==> src/rtl/prog_loader.sv <==
// Boot-time loader: turns a byte stream into little-endian 32-bit BRAM writes
// for the instruction or data memory, then releases the CPU on a go command.
//
// state    | meaning
// ---------+------------------------------------------------------------
// S_IDLE   | waiting for a command byte ('I', 'D', 'G')
// S_CNT_LO | waiting for the low byte of the segment word count
// S_CNT_HI | waiting for the high byte; zero count returns to idle
// S_DATA   | collecting data bytes, one BRAM write per 4 bytes
// S_DONE   | go received, CPU running; terminal until reset
// S_ERR    | protocol error, CPU held; terminal until reset
module prog_loader #(
    parameter int ADDR_WIDTH = 10,
    parameter int DATA_WIDTH = 32,
    parameter int MAX_WORDS  = 256
) (
    input  logic                  clk,
    input  logic                  rst,
    input  logic                  in_valid,
    input  logic [7:0]            in_data,
    output logic                  in_ready,
    output logic [ADDR_WIDTH-1:0] i_w_addr,
    output logic [DATA_WIDTH-1:0] i_w_dat,
    output logic                  i_w_enb,
    output logic [ADDR_WIDTH-1:0] d_w_addr,
    output logic [DATA_WIDTH-1:0] d_w_dat,
    output logic                  d_w_enb,
    output logic                  cpu_stall,
    output logic                  load_done,
    output logic                  load_err
);

    localparam logic [7:0]  CMD_I   = 8'h49;
    localparam logic [7:0]  CMD_D   = 8'h44;
    localparam logic [7:0]  CMD_G   = 8'h47;
    localparam logic [15:0] MAX_CNT = 16'(MAX_WORDS);

    typedef enum logic [2:0] {
        S_IDLE,
        S_CNT_LO,
        S_CNT_HI,
        S_DATA,
        S_DONE,
        S_ERR
    } state_t;

    state_t                  state;
    state_t                  state_nxt;
    logic                    take;
    logic                    tgt_d;
    logic [7:0]              cnt_lo;
    logic [15:0]             cnt_full;
    logic [15:0]             words_left;
    logic [1:0]              byte_cnt;
    logic [23:0]             acc;
    logic [ADDR_WIDTH-1:0]   word_addr;
    logic [31:0]             word;

    assign take     = in_valid & in_ready;
    assign cnt_full = {in_data, cnt_lo};
    assign word     = {in_data, acc};

    // State register.
    always_ff @(posedge clk or negedge rst) begin
        if (!rst) state <= S_IDLE;
        else      state <= state_nxt;
    end

    // Next-state decode and byte acceptance.
    always_comb begin
        state_nxt = state;
        in_ready  = 1'b0;
        case (state)
            S_IDLE: begin
                in_ready = 1'b1;
                if (take) begin
                    if (in_data == CMD_I || in_data == CMD_D) state_nxt = S_CNT_LO;
                    else if (in_data == CMD_G)                state_nxt = S_DONE;
                    else                                      state_nxt = S_ERR;
                end
            end
            S_CNT_LO: begin
                in_ready = 1'b1;
                if (take) state_nxt = S_CNT_HI;
            end
            S_CNT_HI: begin
                in_ready = 1'b1;
                if (take) begin
                    if (cnt_full == 16'd0)      state_nxt = S_IDLE;
                    else if (cnt_full > MAX_CNT) state_nxt = S_ERR;
                    else                         state_nxt = S_DATA;
                end
            end
            S_DATA: begin
                in_ready = 1'b1;
                if (take && byte_cnt == 2'd3 && words_left == 16'd1) state_nxt = S_IDLE;
            end
            S_DONE:  state_nxt = S_DONE;
            S_ERR:   state_nxt = S_ERR;
            default: state_nxt = S_ERR;
        endcase
    end

    // Word assembly, BRAM write ports and sticky status flags.
    always_ff @(posedge clk or negedge rst) begin
        if (!rst) begin
            tgt_d      <= 1'b0;
            cnt_lo     <= '0;
            words_left <= '0;
            byte_cnt   <= '0;
            acc        <= '0;
            word_addr  <= '0;
            i_w_addr   <= '0;
            i_w_dat    <= '0;
            i_w_enb    <= 1'b0;
            d_w_addr   <= '0;
            d_w_dat    <= '0;
            d_w_enb    <= 1'b0;
            cpu_stall  <= 1'b1;
            load_done  <= 1'b0;
            load_err   <= 1'b0;
        end else begin
            i_w_enb   <= 1'b0;
            d_w_enb   <= 1'b0;
            cpu_stall <= (state_nxt != S_DONE);
            load_done <= (state_nxt == S_DONE);
            load_err  <= (state_nxt == S_ERR);
            if (take) begin
                case (state)
                    S_IDLE:   tgt_d  <= (in_data == CMD_D);
                    S_CNT_LO: cnt_lo <= in_data;
                    S_CNT_HI: begin
                        words_left <= cnt_full;
                        byte_cnt   <= 2'd0;
                        word_addr  <= '0;
                    end
                    S_DATA: begin
                        byte_cnt <= byte_cnt + 2'd1;
                        case (byte_cnt)
                            2'd0: acc[7:0]   <= in_data;
                            2'd1: acc[15:8]  <= in_data;
                            2'd2: acc[23:16] <= in_data;
                            default: begin
                                // Final byte of the word: write it out and step the segment.
                                if (tgt_d) begin
                                    d_w_addr <= word_addr;
                                    d_w_dat  <= DATA_WIDTH'(word);
                                    d_w_enb  <= 1'b1;
                                end else begin
                                    i_w_addr <= word_addr;
                                    i_w_dat  <= DATA_WIDTH'(word);
                                    i_w_enb  <= 1'b1;
                                end
                                word_addr  <= word_addr + ADDR_WIDTH'(4);
                                words_left <= words_left - 16'd1;
                            end
                        endcase
                    end
                    default: ;
                endcase
            end
        end
    end

endmodule

==> config.mk <==
export PLATFORM = asap7
export DESIGN_NAME = prog_loader
export DESIGN_NICKNAME = d
export VERILOG_FILES = /design/src/rtl/prog_loader.sv
export SDC_FILE = /design/constraint.sdc
export NUM_CORES = 1
export LEC_CHECK = 0
export ABC_AREA = 1
export BUFFER_PORTS_ARGS = -buffer_cell BUFx2_ASAP7_75t_R
export CAP_MARGIN = 20
export CORE_AREA = 1 1 14.4 14.6
export CORNER = TC
export CTS_BUF_LIST = BUFx4_ASAP7_75t_R BUFx8_ASAP7_75t_R
export CTS_CLUSTER_DIAMETER = 40
export CTS_CLUSTER_SIZE = 12
export DETAILED_ROUTE_END_ITERATION = 7
export DIE_AREA = 0 0 15.4 15.6
export GPL_TIMING_DRIVEN = 0
export HOLD_SLACK_MARGIN = 3.0
export PLACE_DENSITY = 0.88
export SYNTH_ARGS = -nofsm -noshare
export SYNTH_HDL_FRONTEND = slang
export SYNTH_SLANG_ARGS = --single-unit
export TNS_END_PERCENT = 50
==> constraint.sdc <==
# times in ps, capacitances in fF
create_clock -name clk -period 430 [get_ports clk]
set_input_delay 43 -clock clk [delete_from_list [all_inputs] [get_ports clk]]
set_output_delay 43 -clock clk [all_outputs]
set_load 5 [all_outputs]
==> flow_summary_export.csv, run 1 <==
group,metric,value,unit
grt,grt_max_degree,57,
detailed_routing,vias,7265,
power,p_int,1080,uW
worst_setup_path,cp_slowest_stage_delay,78,ps
detailed_routing,wl_per_cell,1.87,um
die,design.die.area,240,um^2
power,p_sw_frac,0.442,
sta,rsz0062_at_grt,"false",
place,dpl.hpwl,1540,um
sta,fin_crit_sh,0.716,
logic_synthesis,synth.most_common_cell,"DFFASRHQNx1",
worst_setup_path,cp.required,490,ps
clock_network,clock_latency,80,ps
die,core-area,180,um^2
power,ir_drop,4.96,mV
worst_setup_path,critPathCapture,"d_w_addr[7]",
place,gp_congestion,0.571,
detailed_routing,drt-initial-drc-count,197,
power,seqPwrFrac,0.321,
die,num_io_pins,101,
worst_setup_path,cp_max_fo,10,
logic_synthesis,yosysSeqAreaShare,0.515,
sta,layout_min_cycle_time,308,ps
detailed_routing,first_pass_iters,4,
logic_synthesis,post-synth-top-area-cell,"DFFASRHQNx1",
logic_synthesis,synth_area,108,um^2
sta,setup_viol,0,
detailed_routing,drc,0,
sta,max_freq,3.25,GHz
sta,fin_skew,5.33,ps
logic_synthesis,yosys_register_bits,147,
sta,tightest_slew,96.9,ps
worst_setup_path,cp_slowest_cell,"DFFASRHQNx1",
worst_setup_path,worstSetupEndpointType,"register",
logic_synthesis,yosys_warnings,1,
logic_synthesis,synth_cell_types,33,
sta,hold_violations,0,
grt,grt_util_all_layers,0.110,
worst_hold_path,hp-class,"input pin to asynchronous set/reset pin",
clock_network,cts.repair.resized,0,
logic_synthesis,async_flop_share,1.00,
final_layout,fin_cells,1121,
final_layout,layout.nets,1019,
place,dp.cells,1079,
logic_synthesis,synth_area_per_cell,0.146,um^2
worst_setup_path,r2r_cells,9,
worst_setup_path,r2r-start,"state[2]",
grt,gr-total-overflow,0,
worst_setup_path,arrival,368,ps
power,comb_power_share,0.519,
place,pre_cts_slack,129,ps
logic_synthesis,synth.area.top_cells,"DFFASRHQNx1, NOR2x1, AO21x2",
run_status,status,"complete, no violations",
grt,grt_first_pass_wirelength,3390,um
die,die_h,15.6,um
clock_network,hold_buffers,7,
logic_synthesis,synth_common_cells,"DFFASRHQNx1, INVx1, NOR2x1, AO21x2, NAND2x1",
power,p_clk_frac,0.161,
worst_setup_path,crit_path_start_kind,"register",
sta,setup_slack,122,ps
detailed_routing,via_per_inst,6.48,
worst_setup_path,cp-startpoint,"state[2]",
worst_setup_path,rrSetupSlack,122,ps
die,start_util,0.601,
detailed_routing,routed_wl,2090,um
clock_network,clk_path_buf_depth,2,
power,power_density,14900,nW/um^2
power,power.net_switching,857,uW
final_layout,drive_gt1_frac,0.300,
worst_setup_path,path_class,"register to register",
worst_setup_path,r2r-end,"d_w_addr[7]",
power,cellLeakagePower,0.102,uW
final_layout,antenna_cells,0,
worst_setup_path,crit_chain,"INVx2 -> NOR2x2 -> NAND2x2 -> NOR2x2 -> AND2x4 -> INVx4 -> BUFx12f -> BUFx12f -> AO21x2",
sta,tns,0,ps
flow_run,cap_violations,0,
logic_synthesis,syn_inst,739,
sta,slew_headroom,0.697,
die,die_x,15.4,um
place,portBuffers,89,
detailed_routing,ant_nets,0,
clock_network,cts_setup_buffers,0,
logic_synthesis,synth_top_area_frac,0.515,
final_layout,area_delta_synth_final,20.1,%
clock_network,clk_pin_slew,17,ps
clock_network,htreeDepth,4,
clock_network,cts_sinks,147,
clock_network,cts_tree,"done",
clock_network,root_buffer,"BUFx4",
sta,slew_violations,0,
grt,grt_pass1_vias,6783,
clock_network,cts_buffers,17,
logic_synthesis,ys.flop_type,"DFFASRHQNx1",
die,rows,50,
-- power by group through the flow --
stage,Sequential (uW),Combinational [uW],Clock [uW]
4_1_cts,621,1000,313
3_5_place_dp,630,999,0
3_3_place_gp,628,985,0
6_report,621,1010,312
5_1_grt,629,1050,326
2_1_floorplan,618,845,0
-- flip-flops by register name, indices dropped and copies added (netlist names) --
signal,flops
d_w_dat,32
words_left,16
d_w_addr,8
acc,24
state,3
d_w_enb,1
i_w_enb,1
tgt_d,1
word_addr,8
load_done,1
cpu_stall,1
byte_cnt,2
cnt_lo,8
i_w_dat,32
i_w_addr,8
load_err,1
-- final cells by class --
cell class	count	area, um^2
Buffer	44	5.64
Clock buffer	20	3.21
Clock inverter	12	1.02
Fill cell	875	50.1
Inverter	131	5.89
Multi-Input combinational cell	415	40.9
Sequential cell	147	55.7
Tap cell	100	2.92
Tie cell	151	6.60
Timing Repair Buffer	101	8.12
-- layer usage --
metal | global-route usage | vias up | wire length (um)
M5 | 0.0259 | 0 | 60
M7 | 0 | - | 0
M1 | - | 2684 | -
M4 | 0.0299 | 87 | 223
M2 | 0.246 | 3949 | 698
M3 | 0.235 | 545 | 1110
M6 | 0 | 0 | 0
-- per-stage QoR --
step           instance area [um^2]  total power, uW  utilization  hold WS [ps]
4_1_cts                         130             1940        0.721          3.96
6_report                        130             1940        0.722          7.58
3_3_place_gp                    124             1610        0.689          55.9
2_1_floorplan                   115             1460            -          16.3
3_5_place_dp                    125             1630        0.694          57.0
5_1_grt                         130             2000        0.722          3.33
-- how the worst min path moves through the flow --
| stage | cells past startpoint | slack, ps | to |
|---|---|---|---|
| 2_1_floorplan | 0 | 16 | cpu_stall |
| 6_report | 3 | 8 | cnt_lo[2] |
| 3_5_place_dp | 1 | 57 | word_addr[7] |
| 5_1_grt | 3 | 3 | cnt_lo[2] |
| 3_3_place_gp | 1 | 56 | word_addr[7] |
| 4_1_cts | 2 | 4 | acc[16] |
-- cell usage in the layout (no fill, tap or decap), types with 5 or more instances in the layout --
master	netlist	routed
AND3x1	33	33
BUFx12f	10	10
TIEHIx1	1	147
AND2x2	14	14
OR3x1	5	5
BUFx3	8	8
OA21x2	17	17
INVx2	3	5
NAND2x1	45	45
OAI21x1	19	19
AOI21x1	25	25
AO21x2	80	80
NOR2x1	108	108
BUFx4	0	5
INVx1	125	125
BUFx8	0	16
BUFx2	19	117
NAND3x1	9	9
AO21x1	34	34
INVx3	1	5
DFFASRHQNx1	147	147
-- worst max-delay path: cells and delay by family (launching register included) --
| kind | cells | cell delay, ps |
|---|---|---|
| simple gates | 4 | 103 |
| compound gates | 1 | 22 |
| flops | 1 | 78 |
| buf+inv | 4 | 78 |
-- cell families (layout without fill, tap and decap cells) --
kind of cell,Yosys count,after routing,share of synthesized area
other,2,151,0.000808
buffers and inverters,175,308,0.107
AO/OA/AOI/OAI,181,181,0.174
AND/OR/NAND/NOR,233,233,0.202
flip-flops,147,147,0.515
XOR/XNOR,1,1,0.00148
(Power assumes the default switching activity.)
==> run 2: changes to the inputs <==
--- a/config.mk
+++ b/config.mk
@@ -8,16 +8,16 @@
 export ABC_AREA = 1
 export BUFFER_PORTS_ARGS = -buffer_cell BUFx2_ASAP7_75t_R
 export CAP_MARGIN = 20
-export CORE_AREA = 1 1 14.4 14.6
+export CORE_AREA = 1 1 15.3 15.5
 export CORNER = TC
 export CTS_BUF_LIST = BUFx4_ASAP7_75t_R BUFx8_ASAP7_75t_R
 export CTS_CLUSTER_DIAMETER = 40
 export CTS_CLUSTER_SIZE = 12
 export DETAILED_ROUTE_END_ITERATION = 7
-export DIE_AREA = 0 0 15.4 15.6
+export DIE_AREA = 0 0 16.3 16.5
 export GPL_TIMING_DRIVEN = 0
 export HOLD_SLACK_MARGIN = 3.0
-export PLACE_DENSITY = 0.88
+export PLACE_DENSITY = 0.82
 export SYNTH_ARGS = -nofsm -noshare
 export SYNTH_HDL_FRONTEND = slang
 export SYNTH_SLANG_ARGS = --single-unit
==> constraint.sdc (replaced) <==
# times in ps, capacitances in fF
create_clock -name clk -period 275 [get_ports clk]
set_input_delay 27.5 -clock clk [delete_from_list [all_inputs] [get_ports clk]]
set_output_delay 27.5 -clock clk [all_outputs]
set_load 5 [all_outputs]
==> run 2 against run 1 <==
The flow now finishes with violations (negative setup slack). Routed wire length up 13%. Clock power up 68%. Via count up 4.2%. Clock skew is 2.4 ps higher. Hold slack got worse by 0.30 ps. Clock-buffer cell count shrank 2. Non-clock buffer count increased by 41.
==> flow_summary_export.csv, run 2 (synthesis results as in run 1) <==
group,metric,value,unit
detailed_routing,via_per_inst,6.48,
clock_network,clk_pin_slew,18,ps
clock_network,root_buffer,"BUFx4",
run_status,status,"finished with violations",
worst_setup_path,cp_slowest_cell,"DFFASRHQNx1",
place,pre_cts_slack,-26.9,ps
final_layout,area_delta_synth_final,30.3,%
clock_network,cts_tree,"done",
worst_setup_path,cp_max_fo,5,
die,core-area,204,um^2
clock_network,cts_buffers,17,
final_layout,fin_area,141,um^2
detailed_routing,ant_nets,0,
die,design.die.area,269,um^2
sta,fin_crit_sh,1.05,
worst_setup_path,path_common_cell,"NOR2x2",
worst_setup_path,rrSetupSlack,-14,ps
grt,grt_max_degree,59,
grt,grt_util_all_layers,0.109,
die,die_x,16.3,um
power,seqPwrFrac,0.290,
power,comb_power_share,0.557,
sta,fin_skew,7.76,ps
power,cellLeakagePower,0.125,uW
detailed_routing,routed_wl,2370,um
sta,rsz0062_at_grt,"true",
sta,tightest_slew,142,ps
detailed_routing,vias,7568,
worst_setup_path,cp_slowest_stage_delay,76,ps
worst_hold_path,hp-class,"input pin to register",
place,gp_congestion,0.567,
run_status,violations,"negative setup slack",
worst_setup_path,crit_path_start_kind,"register",
detailed_routing,drt-initial-drc-count,153,
grt,grt_first_pass_wirelength,3680,um
worst_setup_path,worstSetupEndpointType,"register",
grt,gr-total-overflow,0,
detailed_routing,wl_per_cell,2.03,um
sta,layout_min_cycle_time,289,ps
sta,setup_slack,-13.7,ps
sta,slew_headroom,0.555,
worst_setup_path,cp.required,347,ps
clock_network,clk_path_buf_depth,2,
detailed_routing,drc,0,
sta,hold_violations,0,
worst_setup_path,r2r_cells,10,
power,p_int,1930,uW
power,power.net_switching,1510,uW
power,p_sw_frac,0.439,
final_layout,layout_common_cells,"DFFASRHQNx1, TIEHIx1, INVx1",
clock_network,clock_latency,82,ps
flow_run,cap_violations,0,
die,rows,53,
worst_setup_path,crit_chain,"INVx2 -> NOR2x2 -> NAND2x2 -> NOR2x2 -> AND2x4 -> INVx5 -> BUFx12f -> BUFx12f -> NOR2x2 -> AO21x2",
worst_setup_path,path_class,"register to register",
power,power_density,24400,nW/um^2
power,finalPower,3440,uW
place,portBuffers,89,
power,p_clk_frac,0.152,
die,start_util,0.530,
detailed_routing,first_pass_iters,4,
final_layout,layout.nets,1060,
die,num_io_pins,101,
clock_network,htreeDepth,4,
final_layout,drive_gt1_frac,0.364,
grt,grt_pass1_vias,7194,
place,place_area,125,um^2
worst_setup_path,arrival,361,ps
final_layout,antenna_cells,0,
die,die_h,16.5,um
sta,slew_violations,0,
sta,max_freq,3.46,GHz
sta,setup_viol,65,
clock_network,cts_sinks,147,
final_layout,largestRegisters,"d_w_dat x32, i_w_dat x32, acc x24",
place,dpl.hpwl,1540,um
power,ir_drop,8.20,mV
worst_hold_path,min_path_cells,3,
## run 2: cell count changes in the layout (fill, tap and decap cells not counted), moves of 3 or more
cell,before,now
BUFx6f,4,11
INVx3,5,2
BUFx12f,10,32
NOR2x2,2,39
INVx6,2,5
NOR2x1,108,71
BUFx3,8,19
## run 2: routing by layer
layer	track usage	vias to the layer above	wire [um]
M7	0	-	0
M6	0	0	0
M5	0.0280	0	70
M4	0.0271	86	245
M3	0.244	519	1290
M2	0.233	4197	772
M1	-	2766	-
## run 2: through the flow
| stage | hold WS [ps] | utilization | instances | TNS [ps] |
|---|---|---|---|---|
| floorplan | 0.832 | - | 888 | -2443 |
| global placement | 55.8 | 0.609 | 1083 | -3244 |
| detailed placement | 44.9 | 0.614 | 1085 | -2365 |
| CTS | 6.55 | 0.677 | 1162 | -601 |
| global route | 3.52 | 0.691 | 1168 | -906 |
| finish | 7.28 | 0.691 | 1168 | -370 |
## run 2: power groups by stage
stage / Clock, uW / Sequential [uW] / Combinational, uW
floorplan: 0 / 967 / 1320
CTS: 523 / 982 / 1780
detailed placement: 0 / 982 / 1560
global placement: 0 / 981 / 1550
finish: 523 / 998 / 1920
global route: 542 / 1010 / 1980
## run 2: cell type report
class / instances / area [um^2]
fillers: 881 / 63.0
flip-flops and latches: 147 / 55.7
multi-input cells: 415 / 43.1
repair buffers: 142 / 14.3
plain buffers: 44 / 7.22
tie cells: 151 / 6.60
inverters: 131 / 5.98
well taps: 106 / 3.09
clock buffers: 18 / 3.08
clock inverters: 14 / 1.85
## run 2: worst max-delay path: cells and delay by family (launching register included)
kind,cells,cell delay [ps]
AOI/OAI and AO/OA,1,28
buffers and inverters,4,75
DFF,1,76
and+or+nand+nor,5,95
## run 2: worst paths after layout
path                                 to          from
max in group asynchronous     cnt_lo[1]           rst
hold reg to reg            word_addr[7]  word_addr[7]
min in group asynchronous        acc[3]           rst
setup / recovery            i_w_dat[19]      state[2]
hold / removal                   acc[0]    in_data[0]
setup reg to reg            i_w_dat[19]      state[2]
## run 2: timing repair
item / CTS / global route
hold buffers: 18 / 0
pin swaps: 44 / 8
setup buffers: 13 / 4
endpoints found under the setup margin: 125 / 101
gates resized for setup: 75 / 47
gates cloned: 14 / 2
endpoints found under the hold margin: 77 / 0
==> run 3: changes to the inputs <==
--- a/config.mk
+++ b/config.mk
@@ -17,7 +17,7 @@
 export DIE_AREA = 0 0 16.3 16.5
 export GPL_TIMING_DRIVEN = 0
 export HOLD_SLACK_MARGIN = 3.0
-export PLACE_DENSITY = 0.82
+export PLACE_DENSITY = 0.86
 export SYNTH_ARGS = -nofsm -noshare
 export SYNTH_HDL_FRONTEND = slang
 export SYNTH_SLANG_ARGS = --single-unit
==> run 3 against run 2 <==
The flow still finishes with violations (negative setup slack). Critical path type unchanged. Combinational power fell by 5%. Highest routed layer unchanged. Routed wire length fell by 3.3%. Global-route usage fell by 0.51 points.
==> flow_summary_export.csv, run 3 (synthesis results as in run 1) <==
group,metric,value,unit
grt,gr-total-overflow,0,
clock_network,root_buffer,"BUFx4",
detailed_routing,drc,0,
sta,tightest_slew,138,ps
worst_setup_path,worstSetupEndpointType,"register",
place,dpl.hpwl,1540,um
clock_network,cts_buffers,17,
clock_network,clk_pin_slew,21,ps
sta,rsz0062_at_grt,"true",
final_layout,layout.nets,1056,
final_layout,fill_cells,888,
die,rows,53,
place,portBuffers,89,
worst_setup_path,arrival,345,ps
clock_network,htreeDepth,4,
sta,setup_slack,-7.54,ps
die,design.die.area,269,um^2
die,num_io_pins,101,
worst_setup_path,cp_max_fo,6,
grt,grt_pass1_vias,6877,
power,comb_power_share,0.549,
power,cellLeakagePower,0.114,uW
worst_setup_path,critPathBufInv,1,
clock_network,clock_latency,80,ps
detailed_routing,wl_per_cell,1.97,um
worst_setup_path,cp.required,337,ps
die,start_util,0.530,
worst_setup_path,cp_slowest_cell,"DFFASRHQNx1",
sta,setup_viol,76,
power,p_int,1860,uW
worst_setup_path,path_common_cell,"OA21x2",
detailed_routing,via_per_inst,6.48,
final_layout,largestRegisters,"d_w_dat x32, i_w_dat x32, acc x24",
power,p_clk_frac,0.160,
sta,whs,6.41,ps
clock_network,cts_tree,"done",
sta,slew_headroom,0.570,
final_layout,drive_gt1_frac,0.329,
clock_network,clk_path_buf_depth,2,
place,dp.cells,1085,
run_status,status,"finished with violations",
worst_setup_path,cp_slowest_stage_delay,78,ps
final_layout,fin_cells,1164,
final_layout,multiInputGateArea,41.1,um^2
sta,layout_min_cycle_time,283,ps
detailed_routing,first_pass_iters,4,
detailed_routing,routed_wl,2300,um
power,power.net_switching,1450,uW
power,power_density,24100,nW/um^2
worst_hold_path,hp-class,"input pin to register",
final_layout,layout_common_cells,"DFFASRHQNx1, TIEHIx1, INVx1",
detailed_routing,drt-initial-drc-count,181,
sta,slew_violations,0,
place,gp_congestion,0.553,
power,ir_drop,7.98,mV
sta,fin_skew,5.35,ps
clock_network,cts_sinks,147,
final_layout,regArea,55.7,um^2
die,die_h,16.5,um
run_status,violations,"negative setup slack",
worst_setup_path,crit_path_start_kind,"register",
sta,max_freq,3.54,GHz
sta,hold_violations,0,
final_layout,antenna_cells,0,
final_layout,area_delta_synth_final,26.8,%
grt,grt_max_degree,61,
worst_setup_path,crit_chain,"AND2x4 -> NAND2x2 -> AOI21x1 -> BUFx3 -> OA21x2 -> OAI21x1 -> OA21x2",
grt,grt_util_all_layers,0.104,
final_layout,utilization,0.673,
die,core-area,204,um^2
detailed_routing,vias,7537,
flow_run,cap_violations,0,
grt,grt_first_pass_wirelength,3530,um
worst_setup_path,path_class,"register to register",
power,seqPwrFrac,0.291,
die,die_x,16.3,um
sta,fin_crit_sh,1.03,
power,p_sw_frac,0.438,
detailed_routing,ant_nets,0,
worst_setup_path,path_delay_family,"compound AO/OA/AOI/OAI gates",
==> run 3: area by class of cell <==
type,count,share of cell area
flip-flops and latches,147,0.406
multi-input cells,415,0.300
well taps,106,0.0225
clock inverters,15,0.0229
clock buffers,17,0.0211
tie cells,151,0.0481
inverters,131,0.0433
repair buffers,139,0.0897
plain buffers,43,0.0466
==> run 3: path summary, 6_finish.rpt <==
kind                       depth (start not counted)  slack [ps]         start            end
max                                                7          -8      state[2]  words_left[2]
min reg2reg                                        1          57  word_addr[7]   word_addr[7]
max in group asynchronous                          6         130           rst      cpu_stall
min in group asynchronous                          5          10           rst     i_w_dat[2]
max reg2reg                                        7          -8      state[2]  words_left[2]
min                                                3           6    in_data[6]      cnt_lo[6]
==> run 3: timing repair <==
item                                    CTS  global route
pin swaps                                54            22
cloned                                    6             4
endpoints found under the hold margin    76             2
resized for setup                        20            30
hold buffers                             18             2
setup buffers                            11             7
endpoints found under the setup margin  126           117
==> run 3: metrics by stage <==
stage	TNS (ps)	worst slack (ps)	power (uW)	cell area [um^2]
after global routing	-824	-12.7	3410	137
after detailed placement	-2579	-30.0	2550	125
final	-221	-7.54	3310	137
after CTS	-351	-7.50	3170	135
after floorplan	-2443	-25.4	2290	115
after global placement	-3194	-120	2520	124
==> run 3: layer usage <==
layer	wire length [um]	GRT usage
M2	729	0.236
M3	1190	0.219
M4	304	0.0292
M5	74	0.0266
M6	0	0
M7	0	0
==> run 3: power by group through the flow <==
stage / logic, uW / registers [uW] / clock network [uW]
after floorplan: 1320 / 967 / 0
after global placement: 1540 / 981 / 0
after detailed placement: 1570 / 982 / 0
after CTS: 1670 / 962 / 532
after global routing: 1880 / 974 / 550
final: 1820 / 962 / 531
==> run 3: worst reg2reg max path: stages, from the launching register on <==
cell	delay [ps]
DFFASRHQNx1	78
AND2x4	37
NAND2x2	23
AOI21x1	28
BUFx3	35
OA21x2	26
OAI21x1	13
OA21x2	25
